<file path="config.mk">
export PLATFORM = ihp-sg13g2
export DESIGN_NAME = patch_reducer_mc_flat
export DESIGN_NICKNAME = d
export VERILOG_FILES = /design/src/rtl/patch_reducer_mc_pkg.sv /design/src/rtl/patch_reducer_mc_if.sv /design/src/rtl/patch_reducer_mc_lane_adder.sv /design/src/rtl/patch_reducer_mc.sv /design/src/flat_wrapper.sv
export SDC_FILE = /design/constraint.sdc
export NUM_CORES = 1
export LEC_CHECK = 0
export BUFFER_PORTS_ARGS = -buffer_cell sg13g2_buf_2
export CELL_PAD_IN_SITES_DETAIL_PLACEMENT = 1
export CELL_PAD_IN_SITES_GLOBAL_PLACEMENT = 2
export CORE_AREA = 25 25 241 158
export CTS_CLUSTER_SIZE = 7
export DETAILED_ROUTE_END_ITERATION = 12
export DIE_AREA = 0 0 266 183
export GPL_ROUTABILITY_DRIVEN = 0
export PLACE_DENSITY_LB_ADDON = 0.1
export REMOVE_ABC_BUFFERS = 1
export SLEW_MARGIN = 20
export SYNTH_ARGS = -nofsm -noshare
export SYNTH_HDL_FRONTEND = slang
export SYNTH_SLANG_ARGS = --single-unit
</file>
<file path="constraint.sdc">
create_clock -name dram_clk -period 10.2 [get_ports dram_clk]
set_clock_uncertainty 0.1 [all_clocks]
set_input_delay 3.06 -clock dram_clk [delete_from_list [all_inputs] [get_ports dram_clk]]
set_output_delay 3.06 -clock dram_clk [all_outputs]
set_load 0.02 [all_outputs]
</file>
<file path="src/rtl/patch_reducer_mc_pkg.sv">
// Shared types and helpers for the patch reducer: FSM encoding and the
// width/popcount functions used to size lane counters and accumulators.
package patch_pkg;

    typedef enum logic [1:0] {
        ST_IDLE  = 2'd0,
        ST_ACCUM = 2'd1,
        ST_FULL  = 2'd2
    } state_e;

    localparam int MAX_PATCH_SIZE_DFLT = 16;

    function automatic int log2_ceil(input int v);
        int r;
        r = 0;
        while ((1 << r) < v) r++;
        return r;
    endfunction

    // Bits needed to hold a patch size 0..max_size.
    function automatic int patch_sz_w(input int max_size);
        return log2_ceil(max_size + 1);
    endfunction

    function automatic int popcount(input logic [31:0] v);
        int c;
        c = 0;
        for (int i = 0; i < 32; i++) c += int'(v[i]);
        return c;
    endfunction

endpackage

</file>
<file path="src/rtl/patch_reducer_mc_if.sv">
// Row-sum input stream and patch-result output handshake of the patch reducer.
// The reducer itself is the slave; the row-sum producer/consumer side is the master.
interface patch_reducer_mc_if #(
    parameter int N_LANE         = 2,
    parameter int ROW_SUM_SIZE   = 16,
    parameter int PATCH_SUM_SIZE = 24
);
    logic [N_LANE*ROW_SUM_SIZE-1:0] partial_sum;
    logic [N_LANE-1:0]              partial_sum_valid;
    logic                           partial_sum_rdy;
    logic                           sum_rdy;
    logic                           sum_ack;
    logic [PATCH_SUM_SIZE-1:0]      sum;
    logic                           sum_ovf;

    modport master (
        output partial_sum, partial_sum_valid, sum_ack,
        input  partial_sum_rdy, sum_rdy, sum, sum_ovf
    );

    modport slave (
        input  partial_sum, partial_sum_valid, sum_ack,
        output partial_sum_rdy, sum_rdy, sum, sum_ovf
    );
endinterface

</file>
<file path="src/rtl/patch_reducer_mc_lane_adder.sv">
// Combinational N-lane zero-extending adder: sums the masked lanes whose index
// is below a count limit and reports how many lanes were consumed.
module lane_adder #(
    parameter int N_LANE       = 2,
    parameter int ROW_SUM_SIZE = 16,
    parameter int OUT_W        = 26,
    parameter int LIM_W        = 5,
    parameter int CNT_W        = 2
) (
    input  logic [N_LANE*ROW_SUM_SIZE-1:0] lanes,
    input  logic [N_LANE-1:0]              lane_mask,
    input  logic [LIM_W-1:0]               limit,
    output logic [OUT_W-1:0]               sum,
    output logic [CNT_W-1:0]               used
);

    always_comb begin
        sum  = '0;
        used = '0;
        // Masks are contiguous from lane 0, so used ends up as min(valid lanes, limit).
        for (int i = 0; i < N_LANE; i++) begin
            if (lane_mask[i] && (i < int'(limit))) begin
                sum  = sum + OUT_W'(lanes[i*ROW_SUM_SIZE +: ROW_SUM_SIZE]);
                used = used + CNT_W'(1);
            end
        end
    end

endmodule

</file>
<file path="src/rtl/patch_reducer_mc.sv">
// Patch reducer: accumulates a runtime number of row partial sums into one
// patch sum and hands it off through a one-deep output holding register.
module patch_reducer_mc
    import patch_pkg::*;
#(
    parameter int N_LANE         = 2,
    parameter int ROW_SUM_SIZE   = 16,
    parameter int PATCH_SUM_SIZE = 24,
    parameter int MAX_PATCH_SIZE = MAX_PATCH_SIZE_DFLT,
    parameter int SATURATE       = 1,
    parameter int AUTO_REARM     = 0
) (
    input  logic                                      dram_clk,
    input  logic                                      reset_n,
    input  logic                                      init,
    input  logic [patch_sz_w(MAX_PATCH_SIZE)-1:0]     cfg_patch_size,
    output logic                                      row_err,
    patch_reducer_mc_if.slave                         bus
);

    localparam int SZ_W   = patch_sz_w(MAX_PATCH_SIZE);
    localparam int CNT_W  = log2_ceil(N_LANE + 1);
    localparam int BEAT_W = PATCH_SUM_SIZE + log2_ceil(N_LANE) + 1;
    localparam int FULL_W = BEAT_W + 1;

    // Returns {overflow, result}; the true sum is formed at full width first.
    function automatic logic [PATCH_SUM_SIZE:0] sat_add(
        input logic [PATCH_SUM_SIZE-1:0] a,
        input logic [BEAT_W-1:0]         b
    );
        logic [FULL_W-1:0]         t;
        logic                      ovf;
        logic [PATCH_SUM_SIZE-1:0] r;
        t   = FULL_W'(a) + FULL_W'(b);
        ovf = |t[FULL_W-1:PATCH_SUM_SIZE];
        if (ovf && (SATURATE != 0)) r = '1;
        else                        r = t[PATCH_SUM_SIZE-1:0];
        return {ovf, r};
    endfunction

    state_e                    state_q, state_d;
    logic [PATCH_SUM_SIZE-1:0] acc_q, acc_d;
    logic [SZ_W-1:0]           cnt_q, cnt_d;
    logic [SZ_W-1:0]           size_q, size_d;
    logic                      ovf_q, ovf_d;
    logic                      out_valid_q, out_valid_d;
    logic [PATCH_SUM_SIZE-1:0] sum_q, sum_d;
    logic                      sum_ovf_q, sum_ovf_d;
    logic                      row_err_q, row_err_d;

    logic [N_LANE-1:0]         vld;
    logic                      beat_any;
    logic                      fire;
    logic                      out_free;
    logic [SZ_W-1:0]           rows_left;
    logic [SZ_W-1:0]           cnt_next;
    logic [BEAT_W-1:0]         beat_sum;
    logic [CNT_W-1:0]          used;
    logic [CNT_W-1:0]          k_in;
    logic [PATCH_SUM_SIZE:0]   add_res;

    assign vld       = bus.partial_sum_valid;
    assign beat_any  = |vld;
    assign fire      = beat_any && (state_q == ST_ACCUM);
    assign out_free  = !out_valid_q || bus.sum_ack;
    assign rows_left = size_q - cnt_q;
    assign cnt_next  = cnt_q + SZ_W'(used);
    assign k_in      = CNT_W'(popcount(32'(vld)));
    assign add_res   = sat_add(acc_q, beat_sum);

    lane_adder #(
        .N_LANE       (N_LANE),
        .ROW_SUM_SIZE (ROW_SUM_SIZE),
        .OUT_W        (BEAT_W),
        .LIM_W        (SZ_W),
        .CNT_W        (CNT_W)
    ) u_lane_adder (
        .lanes     (bus.partial_sum),
        .lane_mask (vld),
        .limit     (rows_left),
        .sum       (beat_sum),
        .used      (used)
    );

    always_ff @(posedge dram_clk or negedge reset_n) begin
        if (!reset_n) state_q <= ST_IDLE;
        else          state_q <= state_d;
    end

    always_comb begin
        state_d = state_q;
        if (init) begin
            state_d = ST_ACCUM;
        end else begin
            case (state_q)
                ST_IDLE:  state_d = ST_IDLE;
                ST_ACCUM: if (fire && (cnt_next == size_q)) state_d = ST_FULL;
                ST_FULL:  if (out_free) state_d = (AUTO_REARM != 0) ? ST_ACCUM : ST_IDLE;
                default:  state_d = ST_IDLE;
            endcase
        end
    end

    always_comb begin
        acc_d       = acc_q;
        cnt_d       = cnt_q;
        size_d      = size_q;
        ovf_d       = ovf_q;
        out_valid_d = out_valid_q;
        sum_d       = sum_q;
        sum_ovf_d   = sum_ovf_q;
        row_err_d   = 1'b0;

        if (out_valid_q && bus.sum_ack) out_valid_d = 1'b0;

        if (init) begin
            acc_d  = '0;
            cnt_d  = '0;
            ovf_d  = 1'b0;
            size_d = (cfg_patch_size == '0) ? SZ_W'(1) : cfg_patch_size;
        end else begin
            case (state_q)
                ST_ACCUM: begin
                    if (fire) begin
                        acc_d     = add_res[PATCH_SUM_SIZE-1:0];
                        ovf_d     = ovf_q | add_res[PATCH_SUM_SIZE];
                        cnt_d     = cnt_next;
                        row_err_d = (k_in > used);
                    end
                end
                ST_FULL: begin
                    // A load in the same cycle as an ack keeps out_valid set.
                    if (out_free) begin
                        sum_d       = acc_q;
                        sum_ovf_d   = ovf_q;
                        out_valid_d = 1'b1;
                        acc_d       = '0;
                        cnt_d       = '0;
                        ovf_d       = 1'b0;
                    end
                end
                default: ;
            endcase
        end

        if ((state_q == ST_IDLE) && beat_any) row_err_d = 1'b1;
    end

    always_ff @(posedge dram_clk or negedge reset_n) begin
        if (!reset_n) begin
            acc_q       <= '0;
            cnt_q       <= '0;
            size_q      <= SZ_W'(1);
            ovf_q       <= 1'b0;
            out_valid_q <= 1'b0;
            sum_q       <= '0;
            sum_ovf_q   <= 1'b0;
            row_err_q   <= 1'b0;
        end else begin
            acc_q       <= acc_d;
            cnt_q       <= cnt_d;
            size_q      <= size_d;
            ovf_q       <= ovf_d;
            out_valid_q <= out_valid_d;
            sum_q       <= sum_d;
            sum_ovf_q   <= sum_ovf_d;
            row_err_q   <= row_err_d;
        end
    end

    always_comb begin
        bus.partial_sum_rdy = (state_q == ST_ACCUM);
        bus.sum_rdy         = out_valid_q;
        bus.sum             = sum_q;
        bus.sum_ovf         = sum_ovf_q;
        row_err             = row_err_q;
    end

endmodule

</file>
<file path="src/flat_wrapper.sv">
// flat-port wrapper written by rule: the top's interface ports become plain ports
module patch_reducer_mc_flat import patch_pkg::*;
#(
    parameter int N_LANE         = 2,
    parameter int ROW_SUM_SIZE   = 16,
    parameter int PATCH_SUM_SIZE = 24,
    parameter int MAX_PATCH_SIZE = MAX_PATCH_SIZE_DFLT,
    parameter int SATURATE       = 1,
    parameter int AUTO_REARM     = 0
)
  (dram_clk, reset_n, init, cfg_patch_size, row_err, bus_partial_sum, bus_partial_sum_valid, bus_sum_ack, bus_partial_sum_rdy, bus_sum_rdy, bus_sum, bus_sum_ovf);
  patch_reducer_mc_if #(.N_LANE(N_LANE), .ROW_SUM_SIZE(ROW_SUM_SIZE), .PATCH_SUM_SIZE(PATCH_SUM_SIZE)) bus_i ();
  input  logic dram_clk;
  input  logic reset_n;
  input  logic init;
  input  logic [patch_sz_w(MAX_PATCH_SIZE)-1:0] cfg_patch_size;
  output logic row_err;
  input wire logic [$bits(bus_i.partial_sum)-1:0] bus_partial_sum;
  input wire logic [$bits(bus_i.partial_sum_valid)-1:0] bus_partial_sum_valid;
  input wire logic [$bits(bus_i.sum_ack)-1:0] bus_sum_ack;
  output wire logic [$bits(bus_i.partial_sum_rdy)-1:0] bus_partial_sum_rdy;
  output wire logic [$bits(bus_i.sum_rdy)-1:0] bus_sum_rdy;
  output wire logic [$bits(bus_i.sum)-1:0] bus_sum;
  output wire logic [$bits(bus_i.sum_ovf)-1:0] bus_sum_ovf;
  assign bus_i.partial_sum = bus_partial_sum;
  assign bus_i.partial_sum_valid = bus_partial_sum_valid;
  assign bus_i.sum_ack = bus_sum_ack;
  assign bus_partial_sum_rdy = bus_i.partial_sum_rdy;
  assign bus_sum_rdy = bus_i.sum_rdy;
  assign bus_sum = bus_i.sum;
  assign bus_sum_ovf = bus_i.sum_ovf;
  patch_reducer_mc #(.N_LANE(N_LANE), .ROW_SUM_SIZE(ROW_SUM_SIZE), .PATCH_SUM_SIZE(PATCH_SUM_SIZE), .MAX_PATCH_SIZE(MAX_PATCH_SIZE), .SATURATE(SATURATE), .AUTO_REARM(AUTO_REARM)) u_core (.dram_clk(dram_clk), .reset_n(reset_n), .init(init), .cfg_patch_size(cfg_patch_size), .row_err(row_err), .bus(bus_i));
endmodule
</file>
==> results of run 1 <==
critical path, stage by stage:
cell,delay [ns]
buf_2,0.07
a21o_1,0.15
a21o_1,0.14
a221oi_1,0.16
o21ai_1,0.18
a22oi_1,0.20
or3_1,0.27
o21ai_1,0.33
and4_1,0.25
a21oi_2,0.04
buf_1,0.15
nand4_1,0.09
nand4_1,0.15
nor4_2,0.30
buf_1,0.23
nor2_2,0.07
a221oi_1,0.22
and4_2,0.27
a21o_2,0.16
or4_1,0.16
buf_1,0.19
buf_1,0.19
nand3_1,0.09
cell usage after synthesis:
cell and instances:
buf_4 6, or2_1 14, and2_1 24, buf_16 1, nand2_2 1, inv_1 38, dfrbpq_1 64, nand3_1 47
or3_1 10, o21ai_1 82, buf_8 9, a21oi_1 56, a21oi_2 7, nor2b_1 13, nor2_1 58, a21o_1 33
nand2b_1 18, xnor2_1 24, and3_1 13, and4_1 4, a22oi_1 23, nor4_1 11, nand2_1 76, nand3b_1 7
xor2_1 12, nor4_2 4, and4_2 1, nor3_1 32, a21o_2 2, nor2_2 2, nor3_2 4, mux2_2 1
buf_1 57, buf_2 15, nor2b_2 2, a221oi_1 23, mux2_1 36, or4_1 5, nand4_1 25, mux4_1 1
metal layers:
layer   share of wire, %  up-vias
Metal5                 0        -
Metal1                 -     3224
Metal3                46      100
Metal4               2.0        0
Metal2                52     2883
state kept, by name (all words and copies together), names as in the netlist:
signal              flops
u_core.cnt_q            5
u_core.size_q           5
u_core.state_q          2
u_core.bus.sum_ovf      1
u_core.bus.sum         24
u_core.bus.sum_rdy      1
u_core.acc_q           24
u_core.row_err          1
u_core.ovf_q            1
layout make-up:
type                            count  share of cell area, %
Inverter                           38                   1.69
Timing Repair Buffer              134                   8.97
Multi-Input combinational cell    671                   57.6
Sequential cell                    64                   25.6
Clock buffer                       17                   6.11
report_power, final:
| group | switching (mW) | internal, mW | total (mW) |
|---|---|---|---|
| clock network | 0.0877 | 0.234 | 0.323 |
| logic | 0.151 | 0.0886 | 0.240 |
| registers | 0.0246 | 0.377 | 0.402 |
| total | 0.263 | 0.700 | 0.964 |
worst paths after layout:
check                                    start                 end  depth (start not counted)
min in group asynchronous              reset_n        u_core.ovf_q                          1
hold / removal                    u_core.ovf_q        u_core.ovf_q                          1
hold reg to reg                   u_core.ovf_q        u_core.ovf_q                          1
setup / recovery           bus_partial_sum[16]    u_core.acc_q[12]                         23
max in group asynchronous              reset_n  u_core.bus.sum[10]                          4
setup reg to reg              u_core.size_q[1]    u_core.acc_q[12]                         25
cells by family (layout without fill, tap and decap cells):
family	count (synthesis)	after routing	share of synthesized area, %
simple gates	371	371	30.5
compound gates	226	226	21.1
flops	64	64	27.7
buf+inv	126	189	9.75
xor+xnor	36	36	4.62
mux	38	38	6.29
metrics by stage:
stage | instance area, sq um | hold slack [ns] | utilization, % | total power, mW | instances
after CTS | 12300 | 0.213 | 44.2 | 0.968 | 924
after detailed placement | 11500 | 0.206 | 41.5 | 0.643 | 907
after global placement | 11500 | 0.205 | 41.5 | 0.634 | 907
after floorplan | 10400 | 0.190 | - | 0.559 | 773
final | 12300 | 0.212 | 44.2 | 0.964 | 924
after global routing | 12300 | 0.221 | 44.2 | 1.01 | 924
==> results.cfg, run 1 <==
[setup_path]
startpoint_type = input port
cp_data_arrival_time_ns = 7.14
cp_max_fo = 8
reg2reg_slack_ns = 5.39
crit_type = in2reg
worstPathRequired_ns = 10.26
cp-end-kind = register

[clock_tree]
clk_latency_ns = 0.29
post_cts.repair.setup_buffers = 0
cts_made_buffers = 17
ctsHoldBuffers = 0
cts_tree = built
clock_path_buffers = 2
clkTransAtPathRegs_ns = 0.03
htreeDepth = 4
cts_resized = 0
cts-root-buf = buf_8
cts_num_sinks = 64

[floorplanning]
die_x_um = 266
taps = 0
die-area_sq_mm = 0.0487
ios = 71
core_area_sq_mm = 0.0277
start_util_pct = 40.8
row_count = 34
die_h_um = 183

[synthesis]
seq_area_frac_synth_pct = 27.7
synth.avg_cell_area_sq_um = 13.1
synth_cell_types = 40
netlist.area_leader.share_pct = 27.7
yosys_warnings = 1
synth.area.top_cells = dfrbpq_1 28%, o21ai_1 6.6%, mux2_1 5.8%
syn_area_sq_mm = 0.0113
ys_seq_elements = 64
synthCells = 861
synth_top_cell_by_area = dfrbpq_1

[final_layout]
syn_to_final_growth_pct = 8.44
finalNetCount = 969
diodes = 0
drive_gt1_share_pct = 12.0
final_common_cell = o21ai_1
multi_input_area_sq_mm = 0.00707
final_cell_mix = 82 x o21ai_1, 76 x nand2_1, 70 x buf_2
fill_cells = 2023
regArea_sq_mm = 0.00314

[grt]
antenna_found_initial = 0
grt-ovfl-total = 0
grt_pass1_vias = 6672
grt_first_pass_wirelength_mm = 44.6
globalRouteTotalUtil_pct = 7.69
gr-usage-metal3_pct = 12.8
grt_start_max_net_pins = 17
grt_use_metal4_pct = 0.0799
top_usage_layer = Metal2
use_metal2_pct = 18.5

[timing]
layout_min_cycle_time_ns = 7.07
fmax_mhz = 141
fin_ws_ns = 3.13
rsz0062_at_grt = false
period_share_pct = 69.4
setup-violations-final = 0
fanout_violations = 1
slew_headroom_pct = 75.6
slew_viol_final = 0
worst_pin_slew_ns = 0.613
hold_viol = 0
tns_ns = 0

[detailed_routing]
wl_metal3_mm = 12.9
first_iter_violations = 306
metal2Wirelength_mm = 14.6
ant_nets = 0
wl_per_cell_um = 30.3
drt-vias-per-instance = 6.72
vias = 6207
wl_mm = 28.0
firstDrtPassIters = 4
metal4_length_um = 563
drc = 0

[pwr]
vdd_drop_max_mv = 1.10
power_density_mw_per_mm2 = 78.7
p_leak_nw = 937

[hold_path]
holdCritPathClass = reg2reg

[outcome]
outcome = finished with violations
violations = fanout limit

[placement]
io_buffers = 70
dp_hpwl_mm = 23.1
dp_slack_ns = 2.85

[flow_run]
cap_violations = 0
No activity file was read; power rests on OpenSTA's default activity.
==> run 2, diff against run 1 <==
- CORE_AREA: 25 25 241 158 -> 25 25 249 163
- DIE_AREA: 0 0 266 183 -> 0 0 274 188
- clock period: 10.2 -> 6.9 ns (I/O delays scaled with it)
==> results.cfg, run 2 (same netlist as run 1, synthesis figures left out) <==
[setup_path]
cp_data_arrival_time_ns = 6.15
crit_type = in2reg
rr_startpoint = u_core.size_q[2]
cp-end-kind = register
reg2reg_slack_ns = 2.06
startpoint_type = input port
r2r_cells = 22
cp-startpoint = bus_partial_sum[16]
r2r-end = u_core.acc_q[17]
cp_max_fo = 8
worstPathRequired_ns = 6.96

[floorplanning]
die_h_um = 188
ios = 71
core_area_sq_mm = 0.0304
die-area_sq_mm = 0.0515
taps = 0
die_x_um = 274
start_util_pct = 37.2
row_count = 36

[detailed_routing]
vias = 6289
wl_per_cell_um = 30.8
wl_mm = 28.4
firstDrtPassIters = 4
ant_nets = 0
drt-vias-per-instance = 6.82
first_iter_violations = 316
drc = 0

[hold_path]
min-delay-start = u_core.ovf_q
hold_path_depth = 1
hold_path_end = u_core.ovf_q
holdCritPathClass = reg2reg

[grt]
grt_pass1_vias = 6829
grt_first_pass_wirelength_mm = 45.5
grt_use_metal4_pct = 0.0992
grt-ovfl-total = 0
grt_start_max_net_pins = 17
top_usage_layer = Metal2
antenna_found_initial = 0
use_metal2_pct = 17.4
gr-usage-metal3_pct = 12.0
globalRouteTotalUtil_pct = 7.24

[final_layout]
syn_to_final_growth_pct = 8.32
finalNetCount = 967
final_core_util_pct = 40.3
diodes = 0
final_cell_mix = 82 x o21ai_1, 76 x nand2_1, 70 x buf_2
final_common_cell = o21ai_1
fin_area_sq_mm = 0.0122
drive_gt1_share_pct = 12.0
final_cells = 922

[clock_tree]
post_cts.repair.setup_buffers = 0
clk_latency_ns = 0.30
ctsHoldBuffers = 0
cts_tree = built
cts-root-buf = buf_8
clkTransAtPathRegs_ns = 0.03
clock_path_buffers = 2
cts_made_buffers = 17
htreeDepth = 4
cts_num_sinks = 64
cts_resized = 0

[placement]
dpl-instance-area_sq_mm = 0.0115
dp_hpwl_mm = 23.1
io_buffers = 70
place_inst = 905

[timing]
slew_headroom_pct = 69.8
tns_ns = 0
fanout_violations = 1
layout_min_cycle_time_ns = 6.10
period_share_pct = 88.4
hold_slack_ns = 0.210
setup-violations-final = 0
rsz0062_at_grt = false
worst_pin_slew_ns = 0.756
hold_viol = 0
fmax_mhz = 164
slew_viol_final = 0

[pwr]
switchingPower_mw = 0.392
switching_share_pct = 27.5
p_comb_share_pct = 24.7
power_density_mw_per_mm2 = 117
seqPwrFrac_pct = 41.7
pwr-share-clk_pct = 33.7
p_leak_nw = 1100
vdd_drop_max_mv = 3.49
p_int_mw = 1.03

[outcome]
violations = fanout limit
outcome = finished with violations

[flow_run]
cap_violations = 0
## run 2: cell count changes in the layout (fill, tap and decap cells not counted)
| cell | change |
|---|---|
| buf_1 | -2 |
## run 2: critical path: stages
cell and delay (ns):
buf_2 0.07, a21o_1 0.14, a21o_1 0.14, a221oi_1 0.16
o21ai_1 0.18, a22oi_1 0.20, or3_1 0.28, o21ai_1 0.32
nand3_1 0.15, a21o_1 0.14, buf_1 0.14, nand4_1 0.07
nand4_1 0.14, nor4_2 0.30, buf_1 0.22, nor2_2 0.06
a221oi_1 0.22, and4_2 0.27, a21o_2 0.16, or4_1 0.17
buf_1 0.21, buf_1 0.21, nand3_1 0.10
## run 2: area by class of cell
type                            instances  area [sq um]
Inverter                               38           207
Clock buffer                           17           749
Multi-Input combinational cell        671          7070
Timing Repair Buffer                  132          1090
Fill cell                            2249         18100
Sequential cell                        64          3140
## run 2: worst max-delay path by stage
stage               depth (start not counted)               end
CTS                                        23  u_core.acc_q[17]
finish                                     23  u_core.acc_q[17]
detailed placement                         23  u_core.acc_q[17]
global route                               23  u_core.acc_q[17]
floorplan                                  18  u_core.acc_q[19]
global placement                           23  u_core.acc_q[16]
## run 2: per-layer routing
layer   wire length (um)  vias to the layer above
Metal1                 -                     3216
Metal2             15000                     2991
Metal3             13000                       82
Metal4               335                        0
Metal5                 0                        -
## run 2: power groups by stage
| stage | logic [mW] | clock network [mW] | registers (mW) |
|---|---|---|---|
| floorplan | 0.242 | 0 | 0.585 |
| global placement | 0.342 | 0 | 0.600 |
| detailed placement | 0.350 | 0 | 0.599 |
| CTS | 0.352 | 0.487 | 0.596 |
| global route | 0.396 | 0.502 | 0.601 |
| finish | 0.352 | 0.481 | 0.595 |
## run 2: through the flow
| step | total power, mW | setup WS, ns |
|---|---|---|
| 6_report | 1.43 | 0.804 |
| 3_5_place_dp | 0.949 | 0.538 |
| 5_1_grt | 1.50 | 0.399 |
| 2_1_floorplan | 0.827 | 1.60 |
| 4_1_cts | 1.43 | 0.836 |
| 3_3_place_gp | 0.942 | 0.722 |
